This design was run with a modified .lib file in place of the original IHP SG13G2 PDK's. Gate delays, capacitances and power were changed (see the excerpt below), so these are not the results of the original IHP SG13G2. The PDK's .lef, .gds and wire RC files are unchanged.

### src/rtl/fadd_normalizer.sv
// Post-add normalizer: shifts the mantissa adder result left one bit per cycle until normalized.
// Optional round-to-nearest-even stage enabled by the FADD_NORM_ROUND_EN macro.
module fadd_normalizer #(
  parameter int MW = 16,
  parameter int EW = 8
) (
  input  logic          clk,
  input  logic          rst_n,
  input  logic          in_valid,
  output logic          in_ready,
  input  logic [MW:0]   in_sum,
  input  logic [EW-1:0] in_exp,
  input  logic          in_sgn,
  output logic          out_valid,
  input  logic          out_ready,
  output logic [MW-1:0] out_mant,
  output logic [EW-1:0] out_exp,
  output logic          out_sgn,
  output logic          out_zero,
  output logic          out_ovf,
  output logic          out_unf
);

  typedef enum logic [1:0] {
    IDLE  = 2'd0,
    NORM  = 2'd1,
    ROUND = 2'd2,
    DONE  = 2'd3
  } state_t;

  localparam logic [EW-1:0] EXP_MAX  = {EW{1'b1}};
  localparam logic [EW-1:0] EXP_ONE  = {{(EW-1){1'b0}}, 1'b1};
  localparam logic [EW-1:0] EXP_ZERO = {EW{1'b0}};
  // Any exponent at or above this value overflows once incremented.
  localparam logic [EW-1:0] EXP_OVF_TH = EXP_MAX - EXP_ONE;
  localparam logic [MW-1:0] MANT_ZERO  = {MW{1'b0}};
  localparam logic [MW:0]   SUM_ZERO   = {(MW+1){1'b0}};

`ifdef FADD_NORM_ROUND_EN
  localparam state_t POST = ROUND;
  localparam logic [MW:0]   MANT_INC = {{MW{1'b0}}, 1'b1};
  localparam logic [MW-1:0] MANT_MSB = {1'b1, {(MW-1){1'b0}}};
`else
  localparam state_t POST = DONE;
`endif

  state_t        state_r;
  state_t        next_state_s;
  logic [MW-1:0] mant_r;
  logic [EW-1:0] exp_r;
  logic          sgn_r;
  logic          zero_r;
  logic          ovf_r;
  logic          unf_r;
  logic          norm_stop_s;

`ifdef FADD_NORM_ROUND_EN
  logic          guard_r;
  logic [MW:0]   round_sum_s;
  logic          round_up_s;
`endif

  // NORM finishes when the leading one is in place or the exponent bottoms out.
  always_comb begin
    norm_stop_s = mant_r[MW-1] || (exp_r == EXP_ZERO);
  end

`ifdef FADD_NORM_ROUND_EN
  // Rounding increment and tie-to-even decision from the guard bit.
  always_comb begin
    round_sum_s = {1'b0, mant_r} + MANT_INC;
    round_up_s  = guard_r && mant_r[0] && !ovf_r && !zero_r;
  end
`endif

  // State register.
  always_ff @(posedge clk) begin
    if (!rst_n) begin
      state_r <= IDLE;
    end else begin
      state_r <= next_state_s;
    end
  end

  // Next-state logic.
  always_comb begin
    next_state_s = state_r;
    case (state_r)
      IDLE: begin
        if (in_valid) begin
          if (in_sum[MW] || (in_sum == SUM_ZERO)) begin
            next_state_s = POST;
          end else begin
            next_state_s = NORM;
          end
        end else begin
          next_state_s = IDLE;
        end
      end
      NORM: begin
        if (norm_stop_s) begin
          next_state_s = POST;
        end else begin
          next_state_s = NORM;
        end
      end
      ROUND: begin
        next_state_s = DONE;
      end
      DONE: begin
        if (out_ready) begin
          next_state_s = IDLE;
        end else begin
          next_state_s = DONE;
        end
      end
      default: begin
        next_state_s = IDLE;
      end
    endcase
  end

  // Output decode from the registered state.
  always_comb begin
    in_ready  = 1'b0;
    out_valid = 1'b0;
    case (state_r)
      IDLE: begin
        in_ready  = 1'b1;
        out_valid = 1'b0;
      end
      DONE: begin
        in_ready  = 1'b0;
        out_valid = 1'b1;
      end
      default: begin
        in_ready  = 1'b0;
        out_valid = 1'b0;
      end
    endcase
  end

  // Datapath: operand capture, iterative shift and optional rounding.
  always_ff @(posedge clk) begin
    if (!rst_n) begin
      mant_r  <= MANT_ZERO;
      exp_r   <= EXP_ZERO;
      sgn_r   <= 1'b0;
      zero_r  <= 1'b0;
      ovf_r   <= 1'b0;
      unf_r   <= 1'b0;
`ifdef FADD_NORM_ROUND_EN
      guard_r <= 1'b0;
`endif
    end else begin
      case (state_r)
        IDLE: begin
          if (in_valid) begin
            sgn_r   <= in_sgn;
            zero_r  <= 1'b0;
            ovf_r   <= 1'b0;
            unf_r   <= 1'b0;
`ifdef FADD_NORM_ROUND_EN
            guard_r <= 1'b0;
`endif
            if (in_sum[MW]) begin
              if (in_exp >= EXP_OVF_TH) begin
                ovf_r  <= 1'b1;
                exp_r  <= EXP_MAX;
                mant_r <= MANT_ZERO;
              end else begin
                mant_r  <= in_sum[MW:1];
                exp_r   <= in_exp + EXP_ONE;
`ifdef FADD_NORM_ROUND_EN
                guard_r <= in_sum[0];
`endif
              end
            end else if (in_sum == SUM_ZERO) begin
              mant_r <= MANT_ZERO;
              exp_r  <= EXP_ZERO;
              sgn_r  <= 1'b0;
              zero_r <= 1'b1;
            end else begin
              mant_r <= in_sum[MW-1:0];
              exp_r  <= in_exp;
            end
          end
        end
        NORM: begin
          if (mant_r[MW-1]) begin
            mant_r <= mant_r;
          end else if (exp_r == EXP_ZERO) begin
            unf_r <= 1'b1;
          end else begin
            mant_r <= {mant_r[MW-2:0], 1'b0};
            exp_r  <= exp_r - EXP_ONE;
          end
        end
`ifdef FADD_NORM_ROUND_EN
        ROUND: begin
          guard_r <= 1'b0;
          if (round_up_s) begin
            if (round_sum_s[MW]) begin
              // Mantissa wrapped to 1.000..: renormalize and recheck overflow.
              if (exp_r >= EXP_OVF_TH) begin
                ovf_r  <= 1'b1;
                exp_r  <= EXP_MAX;
                mant_r <= MANT_ZERO;
              end else begin
                mant_r <= MANT_MSB;
                exp_r  <= exp_r + EXP_ONE;
              end
            end else begin
              mant_r <= round_sum_s[MW-1:0];
            end
          end
        end
`endif
        default: begin
          mant_r <= mant_r;
        end
      endcase
    end
  end

  assign out_mant = mant_r;
  assign out_exp  = exp_r;
  assign out_sgn  = sgn_r;
  assign out_zero = zero_r;
  assign out_ovf  = ovf_r;
  assign out_unf  = unf_r;

endmodule

### config.mk
export PLATFORM = ihp-sg13g2
export DESIGN_NAME = fadd_normalizer
export DESIGN_NICKNAME = d
export VERILOG_FILES = /design/src/rtl/fadd_normalizer.sv
export SDC_FILE = /design/constraint.sdc
export NUM_CORES = 1
export LEC_CHECK = 0
export ABC_CLOCK_PERIOD_IN_PS = 1100
export BUFFER_PORTS_ARGS = -buffer_cell sg13g2_buf_2
export CORE_ASPECT_RATIO = 2
export CORE_MARGIN = 22
export CORE_UTILIZATION = 35
export DETAILED_ROUTE_END_ITERATION = 10
export LIB_FILES = /design/modified/sg13g2_stdcell_typ_1p20V_25C.lib
export PLACE_DENSITY = 0.54
export SYNTH_ARGS = -nofsm -noshare
export SYNTH_HDL_FRONTEND = slang
export SYNTH_SLANG_ARGS = --single-unit
### constraint.sdc
create_clock -name clk -period 1.1 [get_ports clk]
set_input_delay 0.22 -clock clk [delete_from_list [all_inputs] [get_ports clk]]
set_output_delay 0.22 -clock clk [all_outputs]
set_load 0.02 [all_outputs]
### ihp-sg13g2_excerpts/config.mk
# Some lines of ihp-sg13g2/config.mk
# A value set with ?= is a default, which the design's own settings replace.
export DONT_USE_CELLS += \
sg13g2_lgcp_1 \
sg13g2_sighold \
sg13g2_slgcp_1 \
sg13g2_dfrbp_2
export MIN_ROUTING_LAYER    ?= Metal2
export MAX_ROUTING_LAYER    ?= Metal5
### ihp-sg13g2_excerpts/tech.lef
# Some lines of ihp-sg13g2/lef/sg13g2_tech.lef
LAYER Metal2
  TYPE ROUTING ;
  DIRECTION VERTICAL ;
  PITCH 0.48 ;
  WIDTH 0.20 ;
END Metal2
LAYER Metal3
  TYPE ROUTING ;
  DIRECTION HORIZONTAL ;
  PITCH 0.42 ;
  WIDTH 0.20 ;
END Metal3
LAYER Metal4
  TYPE ROUTING ;
  DIRECTION VERTICAL ;
  PITCH 0.48 ;
  WIDTH 0.20 ;
END Metal4
LAYER Metal5
  TYPE ROUTING ;
  DIRECTION HORIZONTAL ;
  PITCH 0.42 ;
  WIDTH 0.20 ;
END Metal5
# Some lines of ihp-sg13g2/lef/sg13g2_stdcell.lef
SITE CoreSite
  CLASS CORE ;
  SIZE 0.48 BY 3.78 ;
END CoreSite
### ihp-sg13g2_excerpts/setRC.tcl
# Some lines of ihp-sg13g2/setRC.tcl
# kohm/um and pF/um, for estimates until the routed wires are extracted.
set_layer_rc -layer Metal2 -resistance 2.53519E-03 -capacitance 1.69121E-04
set_layer_rc -layer Metal3 -resistance 1.54329E-03 -capacitance 1.82832E-04
set_layer_rc -layer Metal4 -resistance 6.31424E-04 -capacitance 1.66454E-04
set_layer_rc -layer Metal5 -resistance 6.84051E-04 -capacitance 8.57431E-05
set_wire_rc -signal -resistance 2.07259E-03 -capacitance 1.73072E-04
set_wire_rc -clock -resistance 2.48603E-03 -capacitance 1.44812E-04
### ihp-sg13g2_excerpts/modified/cells.lib
/* Modified .lib (not the original IHP SG13G2 values) */
/* Excerpt of the modified library that the flow read. It holds, for a selection of cell families,
   the type with the most instances after synthesis of run 1. Some cells of the worst setup path
   after synthesis of run 1 are included. Delay tables are given for some arcs of that path, cut to
   the rows and columns near its slews and loads. Of an arc's conditions, only those that set its
   delay on the path are kept. The other tables are samples, cut to their first index points. Other
   cells, attributes and tables are omitted. */
/* /design/modified/sg13g2_stdcell_typ_1p20V_25C.lib (modified) */
library (sg13g2_stdcell_typ_1p20V_25C) {
  delay_model : table_lookup;
  capacitive_load_unit (1,pf);
  leakage_power_unit : "1pW";
  time_unit : "1ns";
  voltage_unit : "1V";
  nom_voltage : 1.2;
  power_lut_template (POWER_7x7ds1) {
    variable_1 : input_transition_time;
    variable_2 : total_output_net_capacitance;
  }
  lu_table_template (TIMING_DELAY_7x7ds1) {
    variable_1 : input_net_transition;
    variable_2 : total_output_net_capacitance;
  }
  power_lut_template (passive_POWER_7x1ds1) {
    variable_1 : input_transition_time;
  }
  cell (sg13g2_a21oi_1) {
    area : 9.072;
    cell_leakage_power : 85.8578;
    pin (Y) {
      direction : "output";
      function : "!((A1*A2)+B1)";
      timing () {
        related_pin : "A2";
        timing_sense : negative_unate;
        timing_type : combinational;
        cell_fall (TIMING_DELAY_7x7ds1) {
          index_1 ("0.0186, 0.0966");
          index_2 ("0.001, 0.0234, 0.039");
          values ( \
            "0.0275476, 0.0870931, 0.127419", \
            "0.0456909, 0.110617, 0.151278" \
          );
        }
      }
    }
    pin (A1) {
      direction : "input";
      capacitance : 0.0039181;
    }
    pin (A2) {
      direction : "input";
      capacitance : 0.00396434;
    }
    pin (B1) {
      direction : "input";
      capacitance : 0.00374178;
    }
  }
  cell (sg13g2_a22oi_1) {
    area : 10.8486;
    pin (Y) {
      direction : "output";
      function : "!((A1*A2)+(B1*B2))";
      timing () {
        related_pin : "B1";
        timing_sense : negative_unate;
        timing_type : combinational;
        when : "(A1 * !A2)";
        cell_rise (TIMING_DELAY_7x7ds1) {
          index_1 ("0.0186, 0.0966");
          index_2 ("0.001, 0.0234");
          values ( \
            "0.0359177, 0.11925", \
            "0.055184, 0.141893" \
          );
        }
      }
    }
    pin (A1) {
      direction : "input";
      capacitance : 0.00403469;
    }
    pin (A2) {
      direction : "input";
      capacitance : 0.0040244;
    }
    pin (B1) {
      direction : "input";
      capacitance : 0.00394923;
    }
    pin (B2) {
      direction : "input";
      capacitance : 0.00392001;
    }
  }
  cell (sg13g2_and2_1) {
    area : 9.072;
    cell_leakage_power : 132.106;
    pin (X) {
      direction : "output";
      function : "(A*B)";
      timing () {
        related_pin : "A";
        timing_sense : positive_unate;
        timing_type : combinational;
        cell_rise (TIMING_DELAY_7x7ds1) {
          index_1 ("0.0186, 0.0966");
          index_2 ("0.001, 0.0234, 0.039");
          values ( \
            "0.0430934, 0.0878033, 0.11621", \
            "0.0640167, 0.109359, 0.137717" \
          );
        }
      }
    }
    pin (A) {
      direction : "input";
      capacitance : 0.00269511;
    }
    pin (B) {
      direction : "input";
      capacitance : 0.00268829;
    }
  }
  cell (sg13g2_buf_1) {
    area : 7.2576;
    cell_leakage_power : 137.896;
    pin (X) {
      direction : "output";
      function : "A";
    }
    pin (A) {
      direction : "input";
      capacitance : 0.00201442;
    }
  }
  cell (sg13g2_buf_8) {
    area : 23.5872;
    pin (X) {
      direction : "output";
      function : "A";
      timing () {
        related_pin : "A";
        timing_sense : positive_unate;
        timing_type : combinational;
        cell_rise (TIMING_DELAY_7x7ds1) {
          index_1 ("0.0186, 0.0966, 0.174");
          index_2 ("0.001, 0.1872");
          values ( \
            "0.049166, 0.113266", \
            "0.0824371, 0.147572", \
            "0.104083, 0.170945" \
          );
        }
      }
    }
    pin (A) {
      direction : "input";
      capacitance : 0.00762354;
    }
  }
  cell (sg13g2_dfrbpq_1) {
    area : 48.9888;
    cell_leakage_power : 301.204;
    pin (Q) {
      direction : "output";
      function : "IQ";
      timing () {
        related_pin : "CLK";
        timing_sense : non_unate;
        timing_type : rising_edge;
        cell_rise (TIMING_DELAY_7x7ds1) {
          index_1 ("0.0186, 0.0966, 0.174");
          index_2 ("0.001, 0.0234, 0.039");
          values ( \
            "0.10004, 0.141796, 0.169518", \
            "0.124085, 0.166209, 0.194006", \
            "0.140513, 0.18256, 0.210349" \
          );
        }
      }
    }
    pin (CLK) {
      direction : "input";
      capacitance : 0.00296356;
      internal_power () {
        rise_power (passive_POWER_7x1ds1) {
          index_1 ("0.0186, 0.0966");
          values ( \
            "0.00740136, 0.00714254" \
          );
        }
      }
    }
    pin (D) {
      direction : "input";
      capacitance : 0.00151899;
    }
    pin (RESET_B) {
      direction : "input";
      capacitance : 0.00544273;
    }
    ff (IQ,IQN) {
      clear : "RESET_B'";
      clocked_on : "CLK";
      next_state : "D";
    }
  }
  cell (sg13g2_inv_1) {
    area : 5.4432;
    cell_leakage_power : 44.7323;
    pin (Y) {
      direction : "output";
      function : "!(A)";
      timing () {
        related_pin : "A";
        timing_sense : negative_unate;
        timing_type : combinational;
        cell_rise (TIMING_DELAY_7x7ds1) {
          index_1 ("0.0186, 0.0966, 0.174");
          index_2 ("0.001, 0.0234");
          values ( \
            "0.0205647, 0.0848969", \
            "0.0398334, 0.127379", \
            "0.0494593, 0.16103" \
          );
        }
      }
    }
    pin (A) {
      direction : "input";
      capacitance : 0.00312552;
    }
  }
  cell (sg13g2_mux2_1) {
    area : 18.144;
    cell_leakage_power : 145.34;
    pin (X) {
      direction : "output";
      function : "(!S*A0)+(S*A1)";
      timing () {
        related_pin : "A0";
        timing_sense : positive_unate;
        timing_type : combinational;
        cell_rise (TIMING_DELAY_7x7ds1) {
          index_1 ("0.0186, 0.0966, 0.174");
          index_2 ("0.001, 0.0234");
          values ( \
            "0.06221, 0.117818", \
            "0.0901744, 0.146045", \
            "0.109204, 0.165778" \
          );
        }
      }
    }
    pin (A0) {
      direction : "input";
      capacitance : 0.00247469;
    }
    pin (A1) {
      direction : "input";
      capacitance : 0.0025673;
    }
    pin (S) {
      direction : "input";
      capacitance : 0.00449478;
    }
  }
  cell (sg13g2_nand2_1) {
    area : 7.2576;
    cell_leakage_power : 83.683;
    pin (Y) {
      direction : "output";
      function : "!(A*B)";
      internal_power () {
        related_pin : "B";
        rise_power (POWER_7x7ds1) {
          index_1 ("0.0186, 0.0966");
          index_2 ("0.001, 0.0234");
          values ( \
            "0.00132352, 0.00142363", \
            "0.00122002, 0.00133127" \
          );
        }
      }
    }
    pin (A) {
      direction : "input";
      capacitance : 0.00343426;
    }
    pin (B) {
      direction : "input";
      capacitance : 0.00354396;
    }
  }
  cell (sg13g2_nand4_1) {
    area : 10.8864;
    pin (Y) {
      direction : "output";
      function : "!(A*B*C*D)";
      timing () {
        related_pin : "C";
        timing_sense : negative_unate;
        timing_type : combinational;
        cell_fall (TIMING_DELAY_7x7ds1) {
          index_1 ("0.0186, 0.0966");
          index_2 ("0.001, 0.0234, 0.039");
          values ( \
            "0.0601842, 0.195407, 0.288512", \
            "0.0796784, 0.218198, 0.31162" \
          );
        }
      }
    }
    pin (A) {
      direction : "input";
      capacitance : 0.00341653;
    }
    pin (B) {
      direction : "input";
      capacitance : 0.0035823;
    }
    pin (C) {
      direction : "input";
      capacitance : 0.00360459;
    }
    pin (D) {
      direction : "input";
      capacitance : 0.00356921;
    }
  }
  cell (sg13g2_nor2_1) {
    area : 7.2576;
    cell_leakage_power : 103.654;
    pin (Y) {
      direction : "output";
      function : "!(A+B)";
    }
    pin (A) {
      direction : "input";
      capacitance : 0.00334475;
    }
    pin (B) {
      direction : "input";
      capacitance : 0.00321097;
    }
  }
  cell (sg13g2_nor2_2) {
    area : 10.8864;
    pin (Y) {
      direction : "output";
      function : "!(A+B)";
      timing () {
        related_pin : "A";
        timing_sense : negative_unate;
        timing_type : combinational;
        cell_rise (TIMING_DELAY_7x7ds1) {
          index_1 ("0.174, 0.3294");
          index_2 ("0.0234, 0.039");
          values ( \
            "0.130191, 0.169756", \
            "0.160771, 0.206277" \
          );
        }
      }
    }
    pin (A) {
      direction : "input";
      capacitance : 0.00638365;
    }
    pin (B) {
      direction : "input";
      capacitance : 0.00616475;
    }
  }
  cell (sg13g2_o21ai_1) {
    area : 9.072;
    cell_leakage_power : 83.5824;
    pin (Y) {
      direction : "output";
      function : "!((A1+A2)*B1)";
      timing () {
        related_pin : "A1";
        timing_sense : negative_unate;
        timing_type : combinational;
        cell_fall (TIMING_DELAY_7x7ds1) {
          index_1 ("0.0186, 0.0966");
          index_2 ("0.001, 0.0234, 0.039");
          values ( \
            "0.0440256, 0.134315, 0.195791", \
            "0.0695516, 0.167727, 0.229648" \
          );
        }
      }
      internal_power () {
        related_pin : "B1";
        rise_power (POWER_7x7ds1) {
          index_1 ("0.0186, 0.0966, 0.174");
          index_2 ("0.001, 0.0234");
          values ( \
            "0.00155353, 0.00202463", \
            "0.00141284, 0.00180812", \
            "0.00154886, 0.00167542" \
          );
        }
      }
    }
    pin (A1) {
      direction : "input";
      capacitance : 0.00377614;
    }
    pin (A2) {
      direction : "input";
      capacitance : 0.00374147;
    }
    pin (B1) {
      direction : "input";
      capacitance : 0.00359479;
    }
  }
  cell (sg13g2_or2_1) {
    area : 9.072;
    cell_leakage_power : 79.2775;
    pin (X) {
      direction : "output";
      function : "(A+B)";
      timing () {
        related_pin : "A";
        timing_sense : positive_unate;
        timing_type : combinational;
        cell_rise (TIMING_DELAY_7x7ds1) {
          index_1 ("0.0186, 0.0966, 0.174");
          index_2 ("0.001, 0.0234");
          values ( \
            "0.0377657, 0.0819685", \
            "0.0626654, 0.107219", \
            "0.078723, 0.123859" \
          );
        }
      }
    }
    pin (A) {
      direction : "input";
      capacitance : 0.00303656;
    }
    pin (B) {
      direction : "input";
      capacitance : 0.00282546;
    }
  }
  cell (sg13g2_tiehi) {
    area : 7.2576;
    cell_leakage_power : 59.8081;
    pin (L_HI) {
      direction : "output";
      function : "1";
    }
  }
  cell (sg13g2_xor2_1) {
    area : 14.5152;
    cell_leakage_power : 194.058;
    pin (X) {
      direction : "output";
      function : "(A^B)";
      timing () {
        related_pin : "A";
        timing_sense : non_unate;
        timing_type : combinational;
        cell_rise (TIMING_DELAY_7x7ds1) {
          index_1 ("0.0186, 0.0966");
          index_2 ("0.001, 0.0234, 0.039");
          values ( \
            "0.0475682, 0.15444, 0.227637", \
            "0.0707451, 0.181251, 0.254686" \
          );
        }
      }
    }
    pin (A) {
      direction : "input";
      capacitance : 0.00505584;
    }
    pin (B) {
      direction : "input";
      capacitance : 0.00451934;
    }
  }
}
Results with the modified .lib:
Cells and area after synthesis of run 1, for the excerpt's cell types

Instances and area:

| cell                          | number | area of all instances (um^2) |
|---|---|---|
| o21ai_1                       | 40     | 362.9 |
| nand2_1                       | 39     | 283.0 |
| dfrbpq_1                      | 30     | 1469.7 |
| a21oi_1                       | 27     | 244.9 |
| a22oi_1                       | 20     | 217.0 |
| nor2_1                        | 14     | 101.6 |
| buf_1                         | 8      | 58.1 |
| inv_1                         | 7      | 38.1 |
| and2_1                        | 6      | 54.4 |
| buf_8                         | 3      | 70.8 |
| nand4_1                       | 3      | 32.7 |
| xor2_1                        | 2      | 29.0 |
| or2_1                         | 2      | 18.1 |
| mux2_1                        | 1      | 18.1 |
| nor2_2                        | 1      | 10.9 |
| tiehi                         | 1      | 7.3 |
| types not in the excerpt (17) | 66     | 756.6 |
| total                         | 270    | 3773.2 |

Slew, load and delay along the worst setup path after synthesis of run 1

OpenSTA, ideal clock, no wires.

Kind: input -> register
Input arrival: 0.2200 ns

Arc by arc:

| cell    | arc   | edge in and out | input transition (ns) | load (pF) | arc delay (ns) | arrival at the output (ns) |
|---|---|---|---|---|---|---|
| buf_8   | A->X  | rise->rise      | 0.0000                | 0.0274    | 0.0503         | 0.2703 |
| nand4_1 | C->Y  | rise->fall      | 0.0231                | 0.0201    | 0.1766         | 0.4469 |
| nor2_2  | A->Y  | fall->rise      | 0.1894                | 0.0372    | 0.1688         | 0.6157 |
| buf_8   | A->X  | rise->rise      | 0.1466                | 0.0376    | 0.1094         | 0.7251 |
| o21ai_1 | A1->Y | rise->fall      | 0.0331                | 0.0038    | 0.0601         | 0.7852 |
| a22oi_1 | B1->Y | fall->rise      | 0.0416                | 0.0040    | 0.0530         | 0.8382 |
| a21oi_1 | A2->Y | rise->fall      | 0.0484                | 0.0015    | 0.0359         | 0.8742 |

Arrival: 0.8742 ns
Data required time: 1.0233 ns
Path slack: 0.1491 ns

Results with the modified .lib:
==> results of run 1 <==
==> per-layer routing <==
layer | up-vias | share of wire, %
Metal2 | 1085 | 56
Metal3 | 87 | 37
Metal1 | 1214 | -
Metal5 | - | 0
Metal4 | 0 | 7.3
==> power groups by stage <==
stage,Combinational (W),Sequential (W),Clock (W)
floorplan,0.000501,0.00134,0
finish,0.000894,0.00128,0.000667
global route,0.000990,0.00130,0.000753
detailed placement,0.000898,0.00129,0
global placement,0.000897,0.00129,0
CTS,0.000902,0.00128,0.000695
==> how the worst max path moves through the flow <==
| stage | start | to | slack, ps | cells after the start |
|---|---|---|---|---|
| 6_report | out_exp[1] | out_mant[11] | 180 | 7 |
| 5_1_grt | out_exp[1] | out_mant[11] | 90 | 7 |
| 4_1_cts | out_exp[1] | out_mant[11] | 170 | 7 |
| 3_5_place_dp | in_sum[6] | out_exp[7] | 50 | 7 |
| 3_3_place_gp | in_sum[6] | out_exp[7] | 30 | 7 |
| 2_1_floorplan | in_exp[1] | out_mant[14] | 150 | 7 |
==> per-stage QoR <==
stage / power [W] / setup WS [ps] / std cells / util (%)
global placement: 0.00218 / 25.4 / 375 / 43.9
floorplan: 0.00184 / 149 / 299 / -
finish: 0.00284 / 178 / 386 / 46.0
CTS: 0.00288 / 171 / 386 / 46.0
global route: 0.00305 / 90.9 / 386 / 46.0
detailed placement: 0.00219 / 50.5 / 375 / 43.9
==> sequential cells by signal, indices dropped and copies added, names as in the netlist <==
signal,count
out_exp,8
out_mant,16
out_ovf,1
out_sgn,1
out_unf,1
out_zero,1
state_r,2
==> synth_stat cells <==
master and instances:
nand2b_1 6, nor2b_1 3, and4_1 1, nor2_1 14, or2_2 1, a21oi_1 27, a221oi_1 7, and3_1 2
a21o_1 4, nor3_1 6, inv_1 7, buf_1 8, nand2_1 39, nor3_2 1, or2_1 2, nor4_1 12
nor2_2 1, buf_2 4, nand3b_1 3, xor2_1 2, buf_4 5, buf_8 3, nor4_2 1, xnor2_1 1
tiehi 1, mux2_1 1, nand4_1 3, a22oi_1 20, or4_1 1, o21ai_1 40, dfrbpq_1 30, and2_1 6
nand3_1 8
==> kinds of logic (layout without fill, tap and decap cells) <==
| group | after synthesis | after routing |
|---|---|---|
| and+or+nand+nor | 110 | 110 |
| muxes | 1 | 1 |
| buffers and inverters | 27 | 114 |
| xor gates and xnor gates | 3 | 3 |
| DFF | 30 | 30 |
| AOI/OAI and AO/OA | 98 | 98 |
| other | 1 | 30 |
==> area by class of cell <==
type	count	area, µm²	area share (%)
sequential	30	1470	30.5
clock buffer	9	212	4.40
inverter	7	38.1	0.790
multi-input combinational	212	2020	41.9
tie	30	218	4.52
clock inverter	2	10.9	0.226
timing repair buffer	96	851	17.7
==> layout by cell type (no fill, tap or decap), types with 2 or more instances in the layout <==
| cell | Yosys | final |
|---|---|---|
| nand3_1 | 8 | 8 |
| buf_8 | 3 | 11 |
| inv_1 | 7 | 9 |
| tiehi | 1 | 30 |
| a21o_1 | 4 | 4 |
| nor2_1 | 14 | 14 |
| nor3_1 | 6 | 6 |
| nand4_1 | 3 | 3 |
| buf_1 | 8 | 30 |
| nor4_1 | 12 | 12 |
| o21ai_1 | 40 | 40 |
| a221oi_1 | 7 | 7 |
| xor2_1 | 2 | 2 |
| buf_2 | 4 | 63 |
| nand3b_1 | 3 | 3 |
| a21oi_1 | 27 | 27 |
| dfrbpq_1 | 30 | 30 |
| nor2b_1 | 3 | 3 |
| and3_1 | 2 | 2 |
| and2_1 | 6 | 6 |
| nand2_1 | 39 | 39 |
| a22oi_1 | 20 | 20 |
| nand2b_1 | 6 | 6 |
| or2_1 | 2 | 2 |
==> worst max-delay path: stages (launching register included) <==
cell and delay [ps]:
dfrbpq_1 140, nor4_1 200, buf_1 110, nand2_1 50
and2_1 110, buf_4 120, a22oi_1 70, a21oi_1 50
==> flow_metrics.tcl, run 1 <==
set metrics [dict create \
    rsz0062_at_grt "no" \
    ctsHtreeMaxLevel 3 \
    crit_path_end_kind "flop" \
    period_needed_ps 922 \
    grt_busiest_layer "Metal2" \
    antenna_found_initial 0 \
    grt_pass1_wl_mm 16.1 \
    hold_buffers 0 \
    irDropWorstVdd_mv 4.83 \
    synth.area.top_cells "dfrbpq_1, o21ai_1, nand2_1, a21oi_1, a22oi_1" \
    grt_start_max_net_pins 9 \
    placed_cell_area_um2 4600 \
    synth.avg_cell_area_um2 14.0 \
    wl_metal4_um 793 \
    p_per_area_nw_per_um2 589 \
    power_leakage_nw 372 \
    worstPathRequired_ps 1170 \
    use_metal3_pct 8.59 \
    tapCellCount 0 \
    design_area_um2 4820 \
    reg2reg_from "out_exp[1]" \
    final_nets 416 \
    holdCritStartpoint "out_sgn" \
    io_pins 60 \
    fmax_mhz 1080 \
    swShare_pct 38.7 \
    area_delta_synth_final_pct 27.7 \
    fin_setup_tns_ps 0 \
    ys_ff_latch 30 \
    layout-drive-gt1-share_pct 20.5 \
    synth_comb_area_leader "simple AND/OR/NAND/NOR gates" \
    die_w_um 117 \
    crit_fanout 8 \
    status "completed" \
    worstMarginPinSlew_ps 235 \
    cts_setup_buffers 0 \
    place_hpwl_mm 8.79 \
    fp.dieArea_um2 22400 \
    cap_violations 0 \
    yosys.area_share.simple_pct 26.0 \
    core_um2 10500 \
    switching_power_w 0.00110 \
    avgRoutedWirePerCell_um 28.0 \
    postRouteAntennaNets 0 \
    die_y_um 191 \
    hold_viol_final 0 \
    ys_seq_area_share_pct 39.0 \
    share_comb_of_total_power_pct 31.4 \
    drv_slew 0 \
    use_metal2_pct 19.7 \
    cts_tree "done" \
    drcViolationCount 0 \
    p_clk_share_pct 23.5 \
    period_share_pct 83.8 \
    synthCells 270 \
    clock_path_buffers 2 \
    internal_power_w 0.00174 \
    initial_core_util_pct 36.0 \
    nFillCells 702 \
    synth_compound_area_share_pct 25.9 \
    finalSetupViolCount 0 \
    synth_warnings 1 \
    drv_fanout 0 \
    row_count 38 \
    netlist_area_um2 3770 \
    crit_path_start_kind "flop" \
    skew_ps 2.96 \
    drtIter0Drc 193 \
    worst_hold_slack_ps 189 \
    crit_type "reg -> reg" \
    vias_per_cell 6.18 \
    track_usage_pct 6.92 \
    ctsResizeCount 0 \
    gp_congestion 0.518 \
    synth_xor_area_share_pct 1.15 \
    numPortBuffers 59 \
    muxShareOfSynthArea_pct 0.481 \
    clkTransAtPathRegs_ps 20 \
    relSlewSlack_pct 90.6 \
    reg2reg_slack_ps 180 \
    clkSinkCount 30 \
    metal2_length_mm 6.06 \
    rr_endpoint "out_mant[11]" \
    overflow 0 \
    synth_cell_types 33 \
    worstHoldPathCells 2 \
    power_frac_seq_pct 45.1 \
    synth_top_area_share_pct 39.0 \
    vias 2386 \
    insertion_delay_ps 150 \
    wirelength_mm 10.8 \
    first_pass_iters 4 \
    wl_metal3_mm 3.96 \
    arrival_ps 990 \
    cts_buffers 9 \
    hp-class "reg -> reg" \
    grt_util_metal4_pct 1.07 \
    grt_pass1_vias 2266 \
    reg2regPathDepth 7 \
    root_buffer "buf_8" \
    synth.largest_area_cell "dfrbpq_1" \
    holdPathEnd "out_sgn" \
    diodes 0 \
]
Note: power is estimated with default switching activity, not from simulation.
==> run 2: changes to the inputs <==
--- a/config.mk
+++ b/config.mk
@@ -5,7 +5,7 @@
 export SDC_FILE = /design/constraint.sdc
 export NUM_CORES = 1
 export LEC_CHECK = 0
-export ABC_CLOCK_PERIOD_IN_PS = 1100
+export ABC_CLOCK_PERIOD_IN_PS = 900
 export BUFFER_PORTS_ARGS = -buffer_cell sg13g2_buf_2
 export CORE_ASPECT_RATIO = 2
 export CORE_MARGIN = 22
==> constraint.sdc (replaced) <==
create_clock -name clk -period 0.9 [get_ports clk]
set_input_delay 0.18 -clock clk [delete_from_list [all_inputs] [get_ports clk]]
set_output_delay 0.18 -clock clk [all_outputs]
set_load 0.02 [all_outputs]
Results with the modified .lib:
==> flow_metrics.tcl, run 2 (synthesized netlist as in run 1, its figures left out) <==
set metrics [dict create \
    status "completed" \
    layout_setup_ws_ps 69.3 \
    hp-class "in -> reg" \
    grt_pass1_wl_mm 16.1 \
    crit_path_start_kind "flop" \
    clkTransAtPathRegs_ps 20 \
    period_needed_ps 831 \
    switching_power_w 0.00138 \
    vias_per_cell 5.72 \
    internal_power_w 0.00221 \
    place_hpwl_mm 8.84 \
    final_common_cell "buf_2" \
    root_buffer "buf_8" \
    skew_ps 1.91 \
    largest_reg_flops 16 \
    tapCellCount 0 \
    insertion_delay_ps 140 \
    numPortBuffers 59 \
    initial_core_util_pct 36.0 \
    die_y_um 191 \
    antenna_found_initial 0 \
    track_usage_pct 6.85 \
    io_pins 60 \
    max_stage_delay_ps 110 \
    relSlewSlack_pct 91.9 \
    slowest_stage "dfrbpq_1" \
    cts_tree "done" \
    cap_violations 0 \
    crit_path_end_kind "flop" \
    layout_common_cells "buf_2, buf_1, o21ai_1" \
    finalSetupViolCount 0 \
    grt_pass1_vias 2440 \
    vias 2475 \
    p_per_area_nw_per_um2 682 \
    post-route-util_pct 50.2 \
    gp_congestion 0.524 \
    postRouteAntennaNets 0 \
    share_comb_of_total_power_pct 35.3 \
    overflow 0 \
    p_clk_share_pct 22.4 \
    cts_buffers 9 \
    fmax_mhz 1200 \
    path_buf_inv 3 \
    core_um2 10500 \
    crit_fanout 4 \
    diodes 0 \
    instances_no_fill 433 \
    period_share_pct 92.3 \
    irDropWorstVdd_mv 7.96 \
    drcViolationCount 0 \
    power_leakage_nw 350 \
    fp.dieArea_um2 22400 \
    pre_cts_ws_ps -58.8 \
    hold_buffers 0 \
    worstPathRequired_ps 970 \
    arrival_ps 900 \
    crit_top_cell "buf_2" \
    wirelength_mm 10.6 \
    avgRoutedWirePerCell_um 24.5 \
    placed_cells 419 \
    power_w 0.00359 \
    crit_type "reg -> reg" \
    layout-drive-gt1-share_pct 21.7 \
    drv_slew 0 \
    drtIter0Drc 144 \
    clkSinkCount 30 \
    area_delta_synth_final_pct 39.3 \
    final_nets 463 \
    clock_path_buffers 2 \
    worstMarginPinSlew_ps 204 \
    critPathTopFamily "buffers and inverters" \
    hold_viol_final 0 \
    swShare_pct 38.4 \
    crit_chain "nor4_2 -> buf_2 -> and2_2 -> a21oi_2 -> buf_2 -> buf_2 -> o21ai_1 -> a21oi_1" \
    drv_fanout 0 \
    grt_start_max_net_pins 9 \
    power_frac_seq_pct 42.3 \
    row_count 38 \
    die_w_um 117 \
    first_pass_iters 4 \
    ctsHtreeMaxLevel 3 \
]
## run 2: changes by cell type in the layout (fill, tap and decap cells not counted)
cell     before  now
nor4_2        1    2
and2_1        6    5
buf_4         1    3
buf_8        11   14
nor4_1       12   11
a21oi_2       0    1
buf_1        30   65
a21oi_1      27   26
buf_2        63   70
and2_2        0    1
## run 2: per-layer routing
metal,share of wire (%),track usage (%),wire length [µm],vias up
Metal1,-,-,-,1306
Metal2,60,20.3,6390,1102
Metal3,36,8.64,3850,67
Metal4,3.6,0.0857,380,0
Metal5,0,0,0,-
## run 2: cell type report
class                   count  area (µm²)
fillers                   689        5220
multi-input cells         212        2040
flip-flops and latches     30        1470
repair buffers            143        1270
tie cells                  30         218
clock buffers               9         212
inverters                   7        38.1
clock inverters             2        10.9
## run 2: per-stage QoR
step	instance area (µm²)	hold WS (ps)	setup TNS, ps
floorplan	3980	211	0
global placement	4980	183	-756
detailed placement	4980	185	-639
CTS	5210	166	0
global route	5260	177	-14.4
finish	5260	172	0
## run 2: power by group through the flow
stage	Combinational [W]	Clock, W	Sequential [W]
after floorplan	0.000612	0	0.00164
after global placement	0.00123	0	0.00152
after detailed placement	0.00123	0	0.00152
after CTS	0.00125	0.000833	0.00151
after global routing	0.00141	0.000893	0.00154
final	0.00127	0.000803	0.00152
## run 2: path summary, 6_finish.rpt
kind | slack [ps] | startpoint | endpoint | cells past startpoint
setup / recovery | 70 | out_exp[0] | out_mant[6] | 8
hold / removal | 170 | in_sgn | out_sgn | 3
setup reg to reg | 70 | out_exp[0] | out_mant[6] | 8
hold reg to reg | 190 | out_sgn | out_sgn | 2
## run 2: repair_timing
action | CTS | global route
pin swaps | 0 | 2
resized for setup | 1 | 4
gates cloned | 0 | 0
setup buffers | 0 | 3
endpoints found under the setup margin | 10 | 11
## run 2: worst register-to-register path, stage delays in order (launching register included)
cell and delay, ps:
dfrbpq_1 110, nor4_2 110, buf_2 100, and2_2 80, a21oi_2 70, buf_2 90, buf_2 80, o21ai_1 90
a21oi_1 30
==> run 3: changes to the inputs <==
--- a/config.mk
+++ b/config.mk
@@ -5,12 +5,14 @@
 export SDC_FILE = /design/constraint.sdc
 export NUM_CORES = 1
 export LEC_CHECK = 0
+export ABC_AREA = 1
 export ABC_CLOCK_PERIOD_IN_PS = 900
 export BUFFER_PORTS_ARGS = -buffer_cell sg13g2_buf_2
 export CORE_ASPECT_RATIO = 2
 export CORE_MARGIN = 22
 export CORE_UTILIZATION = 35
 export DETAILED_ROUTE_END_ITERATION = 10
+export HOLD_SLACK_MARGIN = 0.1
 export LIB_FILES = /design/modified/sg13g2_stdcell_typ_1p20V_25C.lib
 export PLACE_DENSITY = 0.54
 export SYNTH_ARGS = -nofsm -noshare
Results with the modified .lib:
==> flow_metrics.tcl, run 3 <==
set metrics [dict create \
    status "complete, but fails checks" \
    violations "setup timing" \
    final_nets 507 \
    place_hpwl_mm 8.95 \
    cp-endpoint "out_mant[12]" \
    fmax_mhz 1090 \
    synth_top_area_share_pct 36.7 \
    use_metal3_pct 8.87 \
    grt_pass1_wl_mm 16.1 \
    period_share_pct 102 \
    antenna_found_initial 0 \
    critPathLaunch "out_exp[1]" \
    vias 2512 \
    fp.dieArea_um2 23300 \
    clkTransAtPathRegs_ps 20 \
    grt_util_metal4_pct 0 \
    layout_common_cells "buf_2, buf_1, nand2_1" \
    netlist_area_um2 4000 \
    track_usage_pct 6.58 \
    initial_core_util_pct 36.0 \
    first_pass_iters 4 \
    synth.area.top_cells "dfrbpq_1, a21oi_1, nand2_1, nor2_1, nand2b_1" \
    cts_buffers 9 \
    synth_cell_types 28 \
    arrival_ps 1000 \
    rr_endpoint "out_mant[12]" \
    crit_path_start_kind "flop" \
    tapCellCount 0 \
    instances_no_fill 482 \
    rsz0062_at_grt "yes" \
    layout-drive-gt1-share_pct 26.1 \
    reg2reg_from "out_exp[1]" \
    overflow 0 \
    crit_type "reg -> reg" \
    placed_cell_area_um2 5210 \
    grt_busiest_layer "Metal2" \
    metal2_length_mm 6.30 \
    drtIter0Drc 92 \
    core_um2 11100 \
    synthTopCellsByCount "nand2_1, a21oi_1, nor2_1" \
    postRouteAntennaNets 0 \
    drcViolationCount 0 \
    largest_reg_flops 16 \
    final_common_cell "buf_2" \
    crit_path_end_kind "flop" \
    wl_metal3_mm 4.09 \
    clock_path_buffers 2 \
    gp_congestion 0.522 \
    cap_violations 0 \
    relSlewSlack_pct 90.6 \
    diodes 0 \
    finalSetupViolCount 12 \
    grt_start_max_net_pins 9 \
    skew_ps 3.30 \
    drv_fanout 0 \
    drv_slew 0 \
    clkSinkCount 30 \
    p_per_area_nw_per_um2 1110 \
    insertion_delay_ps 150 \
    hold_viol_final 0 \
    worstMarginPinSlew_ps 236 \
    ff_latch_area_um2 1480 \
    synth_warnings 1 \
    numPortBuffers 59 \
    die_y_um 195 \
    crit_fanout 8 \
    root_buffer "buf_8" \
    layout_setup_ws_ps -20.1 \
    design_area_um2 5580 \
    synthCells 317 \
    yosysMostFrequentCell "nand2_1" \
    reg2reg_slack_ps -20 \
    avgRoutedWirePerCell_um 22.6 \
    cts_tree "done" \
    use_metal2_pct 18.6 \
    synth.largest_area_cell "dfrbpq_1" \
    die_w_um 120 \
    worstPathRequired_ps 980 \
    ctsHtreeMaxLevel 3 \
    pre_cts_ws_ps -64.0 \
    vias_per_cell 5.21 \
    synth-main-ff-cell "dfrbpq_1" \
    wirelength_mm 10.9 \
    ys_ff_latch 30 \
    row_count 39 \
    grt_pass1_vias 2437 \
    synth.avg_cell_area_um2 12.6 \
    irDropWorstVdd_mv 14.6 \
    io_pins 60 \
    wl_metal4_um 488 \
    area_delta_synth_final_pct 39.5 \
    multi_input_area_um2 2290 \
    hp-class "in -> reg" \
    period_needed_ps 920 \
    placed_cells 460 \
    worst_hold_slack_ps 176 \
    ys_seq_area_share_pct 36.7 \
    reg2regPathDepth 12 \
    nFillCells 740 \
    power_leakage_nw 373 \
]
==> run 3: cell count changes after synthesis, sizes merged, moves of 3 or more <==
cell    before  now
a21oi       27   57
a221oi       7    0
a22oi       20    3
buf         20   15
inv          7   18
nand2       39   66
nand2b       6   30
nand3        8   14
nand3b       3    0
nor2        15   42
nor2b        3   13
nor4        13    0
o21ai       40    3
==> run 3: area by class of cell <==
type | count | area share (%)
multi-input cells | 253 | 41.1
flip-flops and latches | 30 | 26.4
repair buffers | 135 | 22.0
clock buffers | 14 | 4.45
tie cells | 30 | 3.90
inverters | 18 | 1.92
clock inverters | 2 | 0.195
==> run 3: critical path, stage by stage, from the launching register on <==
cell,delay (ps)
dfrbpq_2,120
nor2_2,50
nand4_1,90
buf_4,80
nor2_2,50
nand2_2,50
nor2_2,80
nand2_2,50
nand2_2,80
buf_8,100
nand2b_1,50
nand2_1,30
nor2_1,30
==> run 3: through the flow <==
| stage | util [%] | total power (W) | setup TNS (ps) |
|---|---|---|---|
| 5_1_grt | 50.3 | 0.00678 | -1910 |
| 3_5_place_dp | 46.9 | 0.00521 | -1090 |
| 2_1_floorplan | - | 0.00401 | -76.8 |
| 6_report | 50.3 | 0.00622 | -57.9 |
| 3_3_place_gp | 46.9 | 0.00519 | -849 |
| 4_1_cts | 49.8 | 0.00620 | -297 |
==> run 3: repair_timing <==
| item | 4_1_cts | 5_1_grt |
|---|---|---|
| resized for setup | 5 | 13 |
| hold buffers | 0 | 0 |
| endpoints found under the setup margin | 23 | 25 |
| setup buffers | 6 | 2 |
| pin swaps | 4 | 7 |
==> run 3: cells by family (layout without fill, tap and decap cells) <==
logic type / count (synthesis) / after routing / synth area share, %
xor+xnor: 5 / 5 / 1.81
simple gates: 182 / 182 / 38.6
other cells: 1 / 30 / 0.181
flops: 30 / 30 / 36.7
buf+inv: 33 / 169 / 7.17
compound gates: 66 / 66 / 15.5
==> run 3: routing by layer <==
| metal | part of all wire (%) | vias to the layer above |
|---|---|---|
| Metal1 | - | 1349 |
| Metal2 | 58 | 1106 |
| Metal3 | 38 | 55 |
| Metal4 | 4.5 | 2 |
| Metal5 | 0.018 | - |
==> run 3: how the worst min path moves through the flow <==
stage,start,end,slack [ps],cells past startpoint
2_1_floorplan,out_exp[1],out_exp[1],210,2
5_1_grt,in_sgn,out_sgn,170,3
3_5_place_dp,out_sgn,out_sgn,190,2
4_1_cts,in_sgn,out_sgn,170,3
6_report,in_sgn,out_sgn,180,3
3_3_place_gp,out_sgn,out_sgn,190,2
==> run 3: power by group <==
group	total (W)	switching, W	internal [W]
clock	0.000884	0.000442	0.000442
combinational	0.00335	0.00223	0.00112
sequential	0.00198	0.000270	0.00171
